===== config.mk =====
export PLATFORM = asap7
export DESIGN_NAME = uart_rx_fifo
export DESIGN_NICKNAME = d
export VERILOG_FILES = /design/src/rtl/uart_pkg.sv /design/src/rtl/uart_fifo_core.sv /design/src/rtl/uart_rx_fifo.sv
export SDC_FILE = /design/constraint.sdc
export NUM_CORES = 1
export LEC_CHECK = 0
export BUFFER_PORTS_ARGS = -buffer_cell BUFx2_ASAP7_75t_R
export CORE_ASPECT_RATIO = 0.6
export CORE_MARGIN = 3
export CORE_UTILIZATION = 40
export CORNER = TC
export DETAILED_ROUTE_END_ITERATION = 10
export HOLD_SLACK_MARGIN = 2.0
export PLACE_DENSITY_LB_ADDON = 0.2
export SLEW_MARGIN = 10
export SYNTH_ARGS = -nofsm -noshare
export SYNTH_HDL_FRONTEND = slang
export SYNTH_SLANG_ARGS = --single-unit

===== constraint.sdc =====
# times in ps, capacitances in fF
create_clock -name clock_i -period 372 [get_ports clock_i]
set_clock_uncertainty 15 [all_clocks]
set_input_delay 55.8 -clock clock_i [delete_from_list [all_inputs] [get_ports clock_i]]
set_output_delay 55.8 -clock clock_i [all_outputs]
set_load 1 [all_outputs]

===== src/rtl/uart_pkg.sv =====
// Shared UART definitions: data width, capture FSM encoding, default FIFO depth.
package uart_pkg;

    localparam int UART_DATA_WIDTH = 8;

    // Default buffer depth, shared by the RX-side and TX-side FIFOs.
    localparam int UART_FIFO_DEPTH = 16;

    // Receive capture handshake states.
    typedef enum logic [1:0] {
        CAP_IDLE     = 2'd0,
        CAP_ACK      = 2'd1,
        CAP_WAIT_LOW = 2'd2
    } cap_state_e;

endpackage


===== src/rtl/uart_fifo_core.sv =====
// Generic synchronous first-word-fall-through FIFO with push/pop/flush/count.
// Occupancy is tracked in its own register so full/empty never depend on
// pointer comparison; pointers simply wrap modulo DEPTH.
module uart_fifo_core #(
    parameter int DATA_WIDTH = 8,
    parameter int DEPTH      = 16,
    parameter int ADDR_WIDTH = $clog2(DEPTH)
) (
    input  logic                  clock_i,
    input  logic                  reset_i,
    input  logic                  push_i,
    input  logic [DATA_WIDTH-1:0] push_data_i,
    input  logic                  pop_i,
    input  logic                  flush_i,
    output logic [DATA_WIDTH-1:0] data_o,
    output logic                  valid_o,
    output logic                  full_o,
    output logic [ADDR_WIDTH:0]   count_o
);

    localparam logic [ADDR_WIDTH:0] FULL_COUNT = (ADDR_WIDTH+1)'(DEPTH);

    logic [ADDR_WIDTH-1:0] wr_ptr_q, wr_ptr_d;
    logic [ADDR_WIDTH-1:0] rd_ptr_q, rd_ptr_d;
    logic [ADDR_WIDTH:0]   count_q, count_d;
    logic [DATA_WIDTH-1:0] mem_q [DEPTH];
    logic                  do_push;
    logic                  do_pop;

    assign valid_o = (count_q != '0);
    assign full_o  = (count_q == FULL_COUNT);
    assign count_o = count_q;
    assign data_o  = valid_o ? mem_q[rd_ptr_q] : '0;

    // Flush wins over any same-cycle push or pop.
    assign do_push = push_i && !full_o && !flush_i;
    assign do_pop  = pop_i && valid_o && !flush_i;

    // Next pointer and occupancy values.
    always_comb begin
        wr_ptr_d = wr_ptr_q;
        rd_ptr_d = rd_ptr_q;
        count_d  = count_q;
        if (flush_i) begin
            wr_ptr_d = '0;
            rd_ptr_d = '0;
            count_d  = '0;
        end else begin
            if (do_push) wr_ptr_d = wr_ptr_q + ADDR_WIDTH'(1);
            if (do_pop)  rd_ptr_d = rd_ptr_q + ADDR_WIDTH'(1);
            case ({do_push, do_pop})
                2'b10:   count_d = count_q + (ADDR_WIDTH+1)'(1);
                2'b01:   count_d = count_q - (ADDR_WIDTH+1)'(1);
                default: count_d = count_q;
            endcase
        end
    end

    // Pointer and occupancy registers.
    always_ff @(posedge clock_i or negedge reset_i) begin
        if (!reset_i) begin
            wr_ptr_q <= '0;
            rd_ptr_q <= '0;
            count_q  <= '0;
        end else begin
            wr_ptr_q <= wr_ptr_d;
            rd_ptr_q <= rd_ptr_d;
            count_q  <= count_d;
        end
    end

    // Storage array; contents are don't-care until written, so no reset.
    always_ff @(posedge clock_i) begin
        if (do_push) mem_q[wr_ptr_q] <= push_data_i;
    end

endmodule


===== src/rtl/uart_rx_fifo.sv =====
// Receive buffer: takes bytes from the UART receiver's held-byte handshake
// into a FWFT FIFO and flags overrun when the receiver waits on a full FIFO.
module uart_rx_fifo
    import uart_pkg::*;
#(
    parameter int DATA_WIDTH = UART_DATA_WIDTH,
    parameter int DEPTH      = UART_FIFO_DEPTH,
    parameter int ADDR_WIDTH = $clog2(DEPTH)
) (
    input  logic                  clock_i,
    input  logic                  reset_i,
    input  logic                  rx_ready_i,
    input  logic [DATA_WIDTH-1:0] rx_data_i,
    output logic                  rx_ack_o,
    input  logic                  read_i,
    input  logic                  flush_i,
    output logic [DATA_WIDTH-1:0] data_o,
    output logic                  valid_o,
    output logic                  full_o,
    output logic [ADDR_WIDTH:0]   count_o,
    output logic                  overrun_o
);

    cap_state_e state_q, state_d;
    logic       ack_q, ack_d;
    logic       overrun_q, overrun_d;
    logic       capture;

    uart_fifo_core #(
        .DATA_WIDTH (DATA_WIDTH),
        .DEPTH      (DEPTH),
        .ADDR_WIDTH (ADDR_WIDTH)
    ) u_core (
        .clock_i     (clock_i),
        .reset_i     (reset_i),
        .push_i      (capture),
        .push_data_i (rx_data_i),
        .pop_i       (read_i),
        .flush_i     (flush_i),
        .data_o      (data_o),
        .valid_o     (valid_o),
        .full_o      (full_o),
        .count_o     (count_o)
    );

    assign rx_ack_o  = ack_q;
    assign overrun_o = overrun_q;

    // Capture FSM: take one byte per ready assertion, then wait for ready to drop.
    always_comb begin
        state_d = state_q;
        capture = 1'b0;
        case (state_q)
            CAP_IDLE: begin
                if (rx_ready_i && !full_o) begin
                    capture = 1'b1;
                    state_d = CAP_ACK;
                end
            end
            CAP_ACK:      state_d = CAP_WAIT_LOW;
            CAP_WAIT_LOW: if (!rx_ready_i) state_d = CAP_IDLE;
            default:      state_d = CAP_IDLE;
        endcase
        ack_d = capture;
    end

    // Sticky overrun: a fresh byte waiting while full; cleared only by flush.
    always_comb begin
        overrun_d = overrun_q;
        if (flush_i) begin
            overrun_d = 1'b0;
        end else if (state_q == CAP_IDLE && rx_ready_i && full_o) begin
            overrun_d = 1'b1;
        end
    end

    // FSM state, acknowledge pulse and overrun registers.
    always_ff @(posedge clock_i or negedge reset_i) begin
        if (!reset_i) begin
            state_q   <= CAP_IDLE;
            ack_q     <= 1'b0;
            overrun_q <= 1'b0;
        end else begin
            state_q   <= state_d;
            ack_q     <= ack_d;
            overrun_q <= overrun_d;
        end
    end

endmodule


==> flow_summary_export.csv, run 1 <==
group,metric,value,unit
outcome,outcome,"complete, but fails checks",
outcome,violations,"negative setup slack",
critical_path,critical_path_arrival,347,ps
timing,setup_repair_after_global_routing_missed_its_margin,"yes",
power_and_ir_drop,p_seq_share,36.0,%
yosys,largest_family_of_logic_cells_by_synthesized_area,"compound AO/OA/AOI/OAI gates",
die,io-pin-count,30,
drt,total_routed_length,2264,um
clocking,tritoncts,"built",
power_and_ir_drop,max_rail_drop_vdd,4.343,mV
drt,drt_iter0_drc,175,
yosys,post_synth_num_cell_types,33,
clocking,total_cts_buffers,17,
drt,remaining_drc_errors,0,
yosys,seq_total_area_yosys,42.79,%
critical_path,critical_path.endpoint_type,"primary output",
critical_path,max_stage_delay,63,ps
clocking,worst_setup_hold_path_clk_slew,15,ps
timing,share_of_the_clock_period_used_by_the_worst_path,112.4,%
power_and_ir_drop,netSwitchingPower,0.0005167,W
yosys,synth_compound_gate_area_share,23.51,%
placement,place.detailed.hpwl,1525,um
timing,max-slew-margin-rel,66.01,%
critical_path,worst-path-max-fanout,12,
finish,area_growth_syn_to_layout,11.19,%
timing,finalHoldViolCount,0,
finish,fraction_of_layout_cells_with_a_size_suffix_above_1,37.54,%
global_routing,grt_pass1_vias,6214,
die,chipWidth,26.64,um
timing,worst-slew-pin-transition,108.8,ps
timing,timing.final.max_slew_violations,0,
critical_path,kind_of_cell_with_the_highest_combined_delay_on_the_critical_path,"compound AO/OA/AOI/OAI gates",
clocking,clockBufferDepth,2,
critical_path,timing.critical_path.cells,"BUFx10, BUFx12f, NAND2x1, OA211x2, OA33x2, AND3x1, BUFx3",
yosys,yosys_warnings,1,
power_and_ir_drop,comb_power_share,37.4,%
critical_path,critPathBufInv,3,
die,dieArea,489.9,sq um
power_and_ir_drop,power.density,14610,nW/um^2
yosys,post_synth_fa_ha_maj_area_fraction,0.3991,%
critical_path,critPathKind,"flop to primary output",
die,core_region_area,244.4,sq um
min_path,min-delay-path-class,"primary input to flop",
clocking,h-tree-depth,4,
finish,final_common_cell,"NAND2x1_ASAP7_75t_R",
drt,vias_per_cell,7.490,
timing,setup_viol_count_final,8,
power_and_ir_drop,power_leakage,113.2,nW
critical_path,slowest_stage,"DFFASRHQNx1_ASAP7_75t_R",
clocking,cts.sinks,145,
global_routing,grt_max_degree,35,
critical_path,required,301,ps
yosys,post_synth_and_or_nand_nor_area_fraction,22.88,%
die,rows,44,
clocking,clk-insertion-delay-late,86,ps
finish,finish.utilization,46.53,%
global_routing,groute.usage.overall,5.579,%
global_routing,overflow,0,
timing,timing.fmax,2391,MHz
finish,mostFrequentLayoutCells,"159 x NAND2x1_ASAP7_75t_R, 128 x DFFHQNx1_ASAP7_75t_R, 92 x OA21x2_ASAP7_75t_R, 85 x INVx1_ASAP7_75t_R, 64 x OA211x2_ASAP7_75t_R",
yosys,mapped_cells,787,
yosys,synth_area_per_cell,0.1300,sq um
critical_path,cp-start-kind,"flop",
drt,route.antenna.remaining_nets,0,
power_and_ir_drop,power.share.switching,31.10,%
yosys,yosys.area.top_type,"DFFHQNx1_ASAP7_75t_R",
yosys,synth.top_cells.by_area,"DFFHQNx1_ASAP7_75t_R 36%, NAND2x1_ASAP7_75t_R 14%, OA21x2_ASAP7_75t_R 9.2%",
drt,routedWlPerCell,2.401,um
placement,place_ws,4.728,ps
yosys,top_area_cell_type_share_of_the_netlist_area,36.49,%
finish,antenna_cells_inserted,0,
timing,holdWs,7.270,ps
global_routing,grt_pass1_wl,3448,um
placement,buffer_ports.inserted,29,
power_and_ir_drop,power_frac_clock,26.6,%
drt,drt_pass1_iterations,4,
timing,final.setup.worst_slack,-46.22,ps
drt,route.vias.total,7063,
run,maxCapViolCount,0,
yosys,yosys.area_share.xor_xnor,0.7840,%
clocking,root_buffer,"BUFx4_ASAP7_75t_R",
timing,time_the_worst_path_needs_with_i_o_delays_and_setup,418.2,ps
power_and_ir_drop,cellInternalPower,0.001144,W
power_and_ir_drop,totalPowerFinal,0.001661,W
die,effective_utilization_at_floorplan,41.85,%
die,die_height,18.39,um
placement,place.gp.congestion,0.5528,
finish,finalNetCount,857,
yosys,synth.cell_area,102.3,sq um
yosys,ys_ff_latch,145,
-- per-layer routing --
metal | up-vias | wire [um] | GRT usage, % | share of wire [%]
M1 | 2718 | - | - | -
M2 | 3909 | 1016 | 14.42 | 45
M3 | 387 | 967 | 9.424 | 43
M4 | 49 | 236 | 2.317 | 10
M5 | 0 | 44 | 1.100 | 1.9
M6 | 0 | 0 | 0 | 0
M7 | - | 0 | 0 | 0
-- repair_timing --
action                                 4_1_cts  5_1_grt
setup buffers                                3        1
setup endpoints to repair                    8        9
cloned                                       7        0
endpoints found under the hold margin       21        8
hold buffers                                 6        4
pin swaps                                    5        4
gates resized for setup                     26        6
-- synthesized netlist by cell type --
| master | number |
|---|---|
| NAND3x1_ASAP7_75t_R | 1 |
| BUFx2_ASAP7_75t_R | 46 |
| OA211x2_ASAP7_75t_R | 64 |
| AND3x1_ASAP7_75t_R | 15 |
| INVx2_ASAP7_75t_R | 1 |
| NAND2x1_ASAP7_75t_R | 161 |
| OA33x2_ASAP7_75t_R | 16 |
| TIEHIx1_ASAP7_75t_R | 1 |
| XNOR2x2_ASAP7_75t_R | 3 |
| BUFx6f_ASAP7_75t_R | 7 |
| FAx1_ASAP7_75t_R | 2 |
| AND4x2_ASAP7_75t_R | 1 |
| AOI21x1_ASAP7_75t_R | 2 |
| XOR2x2_ASAP7_75t_R | 2 |
| OA21x2_ASAP7_75t_R | 92 |
| BUFx12f_ASAP7_75t_R | 1 |
| OR3x1_ASAP7_75t_R | 6 |
| AND2x2_ASAP7_75t_R | 5 |
| BUFx3_ASAP7_75t_R | 15 |
| DFFHQNx1_ASAP7_75t_R | 128 |
| NOR2x1_ASAP7_75t_R | 41 |
| OAI21x1_ASAP7_75t_R | 5 |
| OR5x1_ASAP7_75t_R | 7 |
| DFFASRHQNx1_ASAP7_75t_R | 17 |
| AO21x1_ASAP7_75t_R | 36 |
| AO21x2_ASAP7_75t_R | 7 |
| INVx4_ASAP7_75t_R | 1 |
| INVx1_ASAP7_75t_R | 85 |
| AND4x1_ASAP7_75t_R | 4 |
| AOI211x1_ASAP7_75t_R | 1 |
| AND5x2_ASAP7_75t_R | 3 |
| OR2x2_ASAP7_75t_R | 3 |
| OR4x1_ASAP7_75t_R | 8 |
-- path summary, 6_finish.rpt --
check | cells after the start | slack (ps) | from | to
max | 7 | -46 | u_core.rd_ptr_q[0]$_DFFE_PN0P_ | data_o[0]
min | 2 | 7 | rx_data_i[7] | u_core.mem_q[14][7]$_DFFE_PP_
max reg2reg | 11 | 3 | u_core.count_o[1]$_DFFE_PN0P_ | u_core.count_o[3]$_DFFE_PN0P_
min reg2reg | 2 | 51 | u_core.mem_q[3][7]$_DFFE_PP_ | u_core.mem_q[3][7]$_DFFE_PP_
max in group asynchronous | 4 | 305 | reset_i | u_core.rd_ptr_q[2]$_DFFE_PN0P_
min in group asynchronous | 4 | 8 | reset_i | overrun_o$_DFFE_PN0P_
-- power by group through the flow --
stage                     Combinational, W  Sequential (W)  Clock [W]
final                             0.000622        0.000598   0.000442
after global routing              0.000653        0.000600   0.000462
after global placement            0.000544        0.000609          0
after floorplan                   0.000424        0.000608          0
after detailed placement          0.000547        0.000610          0
after CTS                         0.000618        0.000597   0.000445
-- cell families (layout without fill, tap and decap cells) --
family,Yosys count,after routing
other,1,17
DFF,145,145
AOI/OAI and AO/OA,223,223
adders and majority gates,2,2
xor gates and xnor gates,5,5
buffers and inverters,156,208
and+or+nand+nor,255,255
-- final cells by class --
| cell class | count | area [sq um] |
|---|---|---|
| tap | 88 | 2.566 |
| inverter | 87 | 3.864 |
| timing repair buffer | 89 | 8.850 |
| multi-input combinational | 485 | 48.77 |
| fill | 1172 | 130.7 |
| clock buffer | 30 | 5.016 |
| sequential | 145 | 43.77 |
| clock inverter | 2 | 0.1458 |
| tie | 17 | 0.7436 |
-- flip-flops by register name, indices dropped and copies added (netlist names) --
signal and cells:
rx_ack_o 1, u_core.wr_ptr_q 4, u_core.mem_q 128, u_core.rd_ptr_q 4, state_q 2, overrun_o 1
u_core.count_o 5
-- stage by stage --
step,cell area [sq um],std cells,setup TNS (ps)
after floorplan,103.0,803,-113.2
after global placement,105.4,890,0
after detailed placement,105.4,890,0
after CTS,113.2,938,-357.5
after global routing,113.7,943,-448.4
final,113.7,943,-342.9
-- worst register-to-register path: cells and delay by family, from the launching register on --
kind            cells  stage delay (ps)
fa+ha+maj           2               61
buf+inv             3               43
simple gates        4              132
flops               1               61
compound gates      2               40
Power figures use the tool's default switching activity.
==> run 2: changes to the inputs <==
==> constraint.sdc (replaced) <==
# times in ps, capacitances in fF
create_clock -name clock_i -period 372 [get_ports clock_i]
set_clock_uncertainty 15 [all_clocks]
set_input_delay 18.6 -clock clock_i [delete_from_list [all_inputs] [get_ports clock_i]]
set_output_delay 18.6 -clock clock_i [all_outputs]
set_load 1 [all_outputs]
==> flow_summary_export.csv, run 2 (same netlist as run 1, synthesis figures left out) <==
group,metric,value,unit
power_and_ir_drop,power_leakage,115.6,nW
timing,setup_repair_after_global_routing_missed_its_margin,"yes",
placement,place_area,104.9,sq um
timing,final.setup.worst_slack,-6.367,ps
critical_path,regToRegEndpoint,"u_core.count_o[3]$_DFFE_PN0P_",
die,rows,44,
finish,multi_input_combinational_cell_area,48.77,sq um
run,maxCapViolCount,0,
drt,routedWlPerCell,2.468,um
die,effective_utilization_at_floorplan,41.85,%
critical_path,worst-path-max-fanout,33,
global_routing,groute.usage.overall,5.892,%
placement,buffer_ports.inserted,29,
min_path,min-delay-path-class,"primary input to flop",
clocking,total_cts_buffers,17,
die,dieArea,489.9,sq um
die,die_height,18.39,um
power_and_ir_drop,power.density,14540,nW/um^2
timing,time_the_worst_path_needs_with_i_o_delays_and_setup,378.4,ps
drt,routed_length_on_m3,1060,um
timing,finalHoldViolCount,0,
drt,drt_pass1_iterations,4,
placement,place.gp.congestion,0.5710,
placement,place_ws,-3.339,ps
critical_path,critPathKind,"flop to primary output",
drt,route.antenna.remaining_nets,0,
timing,holdWs,5.937,ps
critical_path,r2r_slack,0.2,ps
clocking,tritoncts,"built",
clocking,cts.sinks,145,
critical_path,critical_path.endpoint_type,"primary output",
placement,place.detailed.hpwl,1484,um
drt,remaining_drc_errors,0,
global_routing,grt_pass1_vias,6412,
drt,total_routed_length,2387,um
placement,placed_cells,883,
finish,fraction_of_layout_cells_with_a_size_suffix_above_1,39.36,%
finish,flip_flop_and_latch_area,43.77,sq um
finish,final-instance-count-excl-fill,967,
timing,share_of_the_clock_period_used_by_the_worst_path,101.7,%
power_and_ir_drop,totalPowerFinal,0.001685,W
critical_path,crit-reg2reg-launch,"u_core.count_o[0]$_DFFE_PN0P_",
global_routing,overflow,0,
die,core_region_area,244.4,sq um
min_path,hp-start,"rx_data_i[7]",
clocking,root_buffer,"BUFx4_ASAP7_75t_R",
timing,setup_viol_count_final,8,
drt,m4_length,246,um
timing,max-slew-margin-rel,70.24,%
finish,fillerInstances,1200,
die,chipWidth,26.64,um
power_and_ir_drop,max_rail_drop_vdd,4.259,mV
drt,route.vias.total,7374,
outcome,outcome,"complete, but fails checks",
critical_path,critical_path_arrival,345,ps
drt,drt_iter0_drc,171,
global_routing,grt_max_degree,35,
critical_path,required,338,ps
min_path,count_of_cells_along_the_worst_hold_path,4,
timing,timing.final.max_slew_violations,0,
finish,finalNetCount,881,
drt,wirelength_m2,1032,um
drt,vias_per_cell,7.626,
outcome,violations,"negative setup slack",
finish,largest_register_ffs,128,
finish,final_common_cell,"NAND2x1_ASAP7_75t_R",
clocking,clockBufferDepth,2,
clocking,clk-insertion-delay-late,86,ps
clocking,worst_setup_hold_path_clk_slew,15,ps
critical_path,worstRegToRegCells,11,
finish,regMostFlops,"u_core.mem_q",
timing,timing.fmax,2643,MHz
timing,worst-slew-pin-transition,95.24,ps
critical_path,cp-start-kind,"flop",
finish,antenna_cells_inserted,0,
finish,mostFrequentLayoutCells,"159 x NAND2x1_ASAP7_75t_R, 128 x DFFHQNx1_ASAP7_75t_R, 92 x OA21x2_ASAP7_75t_R, 84 x INVx1_ASAP7_75t_R, 75 x BUFx2_ASAP7_75t_R",
finish,fin_area,115.9,sq um
global_routing,grt_pass1_wl,3614,um
min_path,whs_endpoint,"u_core.mem_q[6][7]$_DFFE_PP_",
die,io-pin-count,30,
finish,area_growth_syn_to_layout,13.29,%
clocking,h-tree-depth,4,
## run 2: cell count changes in the layout (fill, tap and decap cells not counted), sizes merged
| cell | change |
|---|---|
| BUF | +25 |
| INV | -1 |
## run 2: worst max-delay path: stages (launching register included)
cell	delay, ps
DFFASRHQNx1_ASAP7_75t_R	58
BUFx6f_ASAP7_75t_R	28
BUFx10_ASAP7_75t_R	37
NAND2x1_ASAP7_75t_R	12
OA211x2_ASAP7_75t_R	36
OA33x2_ASAP7_75t_R	37
AND3x1_ASAP7_75t_R	18
BUFx2_ASAP7_75t_R	21
## run 2: power by group
part	switching (W)	internal [W]	leakage [nW]	total, W
combinational	0.000306	0.000319	77.6	0.000625
clock	0.000173	0.000295	7.97	0.000467
sequential	0.0000435	0.000549	30.0	0.000593
## run 2: stage by stage
stage	TNS, ps	utilization (%)
3_3_place_gp	0	42.93
5_1_grt	-146.5	47.41
4_1_cts	-33.25	47.32
6_report	-29.15	47.41
3_5_place_dp	-3.339	42.93
2_1_floorplan	-113.2	-
## run 2: cell type report
class / instances / area share, %
flip-flops and latches: 145 / 37.78
multi-input cells: 485 / 42.09
tie cells: 17 / 0.6418
clock buffers: 31 / 4.744
clock inverters: 1 / 0.06292
well taps: 88 / 2.215
repair buffers: 113 / 9.123
inverters: 87 / 3.347
## run 2: worst max path at each step
stage	to	start	slack, ps
5_1_grt	data_o[1]	u_core.rd_ptr_q[0]$_DFFE_PN0P_	-18
4_1_cts	data_o[0]	u_core.rd_ptr_q[0]$_DFFE_PN0P_	-7
6_report	data_o[4]	u_core.rd_ptr_q[0]$_DFFE_PN0P_	-6
3_3_place_gp	u_core.count_o[3]$_DFFE_PN0P_	u_core.count_o[3]$_DFFE_PN0P_	6
3_5_place_dp	u_core.count_o[3]$_DFFE_PN0P_	u_core.count_o[0]$_DFFE_PN0P_	-3
2_1_floorplan	u_core.count_o[3]$_DFFE_PN0P_	u_core.count_o[2]$_DFFE_PN0P_	-51
## run 2: what timing repair did
action                                  4_1_cts  5_1_grt
hold buffers                                 43        1
pin swaps                                     2        0
endpoints found under the setup margin        9        9
setup buffers                                 2        0
hold endpoints to repair                    162        1
cloned                                        6        0
gates resized for setup                       8        3
## run 2: metal layers
layer | global-route usage [%] | share of wire (%)
M2 | 14.88 | 43
M3 | 10.52 | 44
M4 | 2.042 | 10
M5 | 1.212 | 2.0
M6 | 0 | 0
M7 | 0 | 0
==> run 3: changes to the inputs <==
- CORE_MARGIN: 3 -> 0.5
==> flow_summary_export.csv, run 3 (same netlist as run 1, synthesis figures left out) <==
group,metric,value,unit
timing,worst-slew-pin-transition,107.5,ps
power_and_ir_drop,power.density,14370,nW/um^2
critical_path,crit_start,"u_core.rd_ptr_q[0]$_DFFE_PN0P_",
critical_path,critPathBufInv,3,
finish,fraction_of_layout_cells_with_a_size_suffix_above_1,38.65,%
finish,finalNetCount,876,
finish,antenna_cells_inserted,0,
global_routing,grt_max_degree,43,
outcome,outcome,"complete, but fails checks",
timing,setup_viol_count_final,8,
die,core_region_area,250.0,sq um
finish,area_growth_syn_to_layout,12.02,%
critical_path,crit-reg2reg-launch,"u_core.count_o[3]$_DFFE_PN0P_",
clocking,clockBufferDepth,2,
drt,top_layer,"M5",
critical_path,critPathKind,"flop to primary output",
min_path,hp-start,"read_i",
die,io-pin-count,30,
die,rows,45,
drt,total_routed_length,2266,um
timing,time_the_worst_path_needs_with_i_o_delays_and_setup,381.8,ps
global_routing,overflow,0,
timing,timing.fmax,2619,MHz
run,maxCapViolCount,0,
power_and_ir_drop,max_rail_drop_vdd,4.375,mV
timing,timing.final.max_slew_violations,0,
critical_path,worst-path-max-fanout,12,
placement,placed_cells,889,
critical_path,kind_of_cell_with_the_highest_combined_delay_on_the_critical_path,"buffers and inverters",
timing,finalHoldViolCount,0,
outcome,violations,"negative setup slack",
drt,drt_iter0_drc,196,
global_routing,grt_pass1_vias,6391,
global_routing,grt_pass1_wl,3420,um
timing,final.setup.worst_slack,-9.754,ps
finish,final_common_cell,"NAND2x1_ASAP7_75t_R",
drt,route.antenna.remaining_nets,0,
finish,finish.utilization,45.83,%
power_and_ir_drop,power_leakage,112.7,nW
clocking,worst_setup_hold_path_clk_slew,15,ps
drt,m4_length,174,um
critical_path,r2r_slack,3,ps
critical_path,cp-start-kind,"flop",
critical_path,max_stage_delay,59,ps
clocking,clk-insertion-delay-late,88,ps
critical_path,timing.critical_path.cells,"BUFx6f, BUFx10, NAND2x1, OA211x2, OA33x2, AND3x1, BUFx2",
drt,route.vias.total,7207,
min_path,min-delay-path-class,"primary input to flop",
finish,mostFrequentLayoutCells,"160 x NAND2x1_ASAP7_75t_R, 128 x DFFHQNx1_ASAP7_75t_R, 92 x OA21x2_ASAP7_75t_R, 85 x INVx1_ASAP7_75t_R, 69 x BUFx2_ASAP7_75t_R",
critical_path,regToRegEndpoint,"u_core.count_o[3]$_DFFE_PN0P_",
drt,wirelength_m2,1070,um
drt,routed_length_on_m3,988,um
timing,max-slew-margin-rel,66.41,%
clocking,cts.sinks,145,
drt,routedWlPerCell,2.356,um
placement,place.detailed.hpwl,1472,um
critical_path,worstRegToRegCells,11,
drt,vias_per_cell,7.492,
die,dieArea,289.7,sq um
placement,place.gp.congestion,0.5690,
die,effective_utilization_at_floorplan,40.92,%
clocking,h-tree-depth,4,
critical_path,required,338,ps
finish,final-instance-count-excl-fill,962,
clocking,tritoncts,"built",
min_path,count_of_cells_along_the_worst_hold_path,6,
finish,fin_area,114.6,sq um
placement,buffer_ports.inserted,29,
finish,regMostFlops,"u_core.mem_q",
die,die_height,13.39,um
min_path,whs_endpoint,"u_core.count_o[4]$_DFFE_PN0P_",
critical_path,critical_path.endpoint_type,"primary output",
placement,place_area,105.1,sq um
timing,share_of_the_clock_period_used_by_the_worst_path,102.6,%
die,chipWidth,21.64,um
drt,drt_pass1_iterations,4,
timing,tns,-51.81,ps
critical_path,critical_path_arrival,348,ps
global_routing,groute.usage.overall,9.741,%
timing,setup_repair_after_global_routing_missed_its_margin,"yes",
clocking,total_cts_buffers,17,
power_and_ir_drop,totalPowerFinal,0.001647,W
critical_path,slowest_stage,"DFFASRHQNx1_ASAP7_75t_R",
drt,remaining_drc_errors,0,
finish,largest_register_ffs,128,
clocking,root_buffer,"BUFx4_ASAP7_75t_R",
run 3: cell count changes in the layout (fill, tap and decap cells not counted), moves of 2 or more:
cell,delta
BUFx8_ASAP7_75t_R,-4
BUFx10_ASAP7_75t_R,+3
BUFx2_ASAP7_75t_R,-6
BUFx4f_ASAP7_75t_R,+4
BUFx16f_ASAP7_75t_R,-2
run 3: power by group:
group	switching (W)	internal, W
sequential	0.0000459	0.000549
clock	0.000175	0.000278
combinational	0.000292	0.000306
run 3: area by class of cell:
cell class / instances / area [sq um]
Clock buffer: 29 / 5.161
Clock inverter: 1 / 0.07290
Fill cell: 1212 / 135.4
Inverter: 87 / 3.864
Multi-Input combinational cell: 485 / 48.71
Sequential cell: 145 / 43.77
Tap cell: 90 / 2.624
Tie cell: 17 / 0.7436
Timing Repair Buffer: 108 / 9.623
run 3: per-stage QoR:
stage          setup slack, ps  hold slack (ps)
2_1_floorplan           -50.77           -17.56
3_3_place_gp             4.039            16.48
3_5_place_dp            -1.706            17.12
4_1_cts                 -6.562            2.109
5_1_grt                 -23.49            2.242
6_report                -9.754            6.203
run 3: timing repair:
action / 4_1_cts / 5_1_grt
hold buffers: 34 / 4
resized for setup: 14 / 3
endpoints found under the hold margin: 162 / 11
cloned: 1 / 3
setup endpoints to repair: 8 / 9
setup buffers: 1 / 0
run 3: worst reg2reg max path, delay by kind of cell (launching register included):
| family | cells | stage delay [ps] |
|---|---|---|
| buffers and inverters | 3 | 44 |
| adders and majority gates | 2 | 60 |
| and+or+nand+nor | 4 | 132 |
| DFF | 1 | 60 |
| AOI/OAI and AO/OA | 2 | 41 |
run 3: per-layer routing:
metal | GRT usage [%] | vias to the layer above
M1 | - | 2754
M2 | 26.26 | 4016
M3 | 16.73 | 386
M4 | 2.804 | 51
M5 | 2.093 | 0
M6 | 0 | 0
M7 | 0 | -
run 3: worst max path at each step:
stage | endpoint | cells past startpoint
finish | data_o[2] | 7
global route | data_o[1] | 7
CTS | data_o[5] | 7
detailed placement | u_core.count_o[3]$_DFFE_PN0P_ | 11
global placement | u_core.count_o[3]$_DFFE_PN0P_ | 11
floorplan | u_core.count_o[3]$_DFFE_PN0P_ | 12
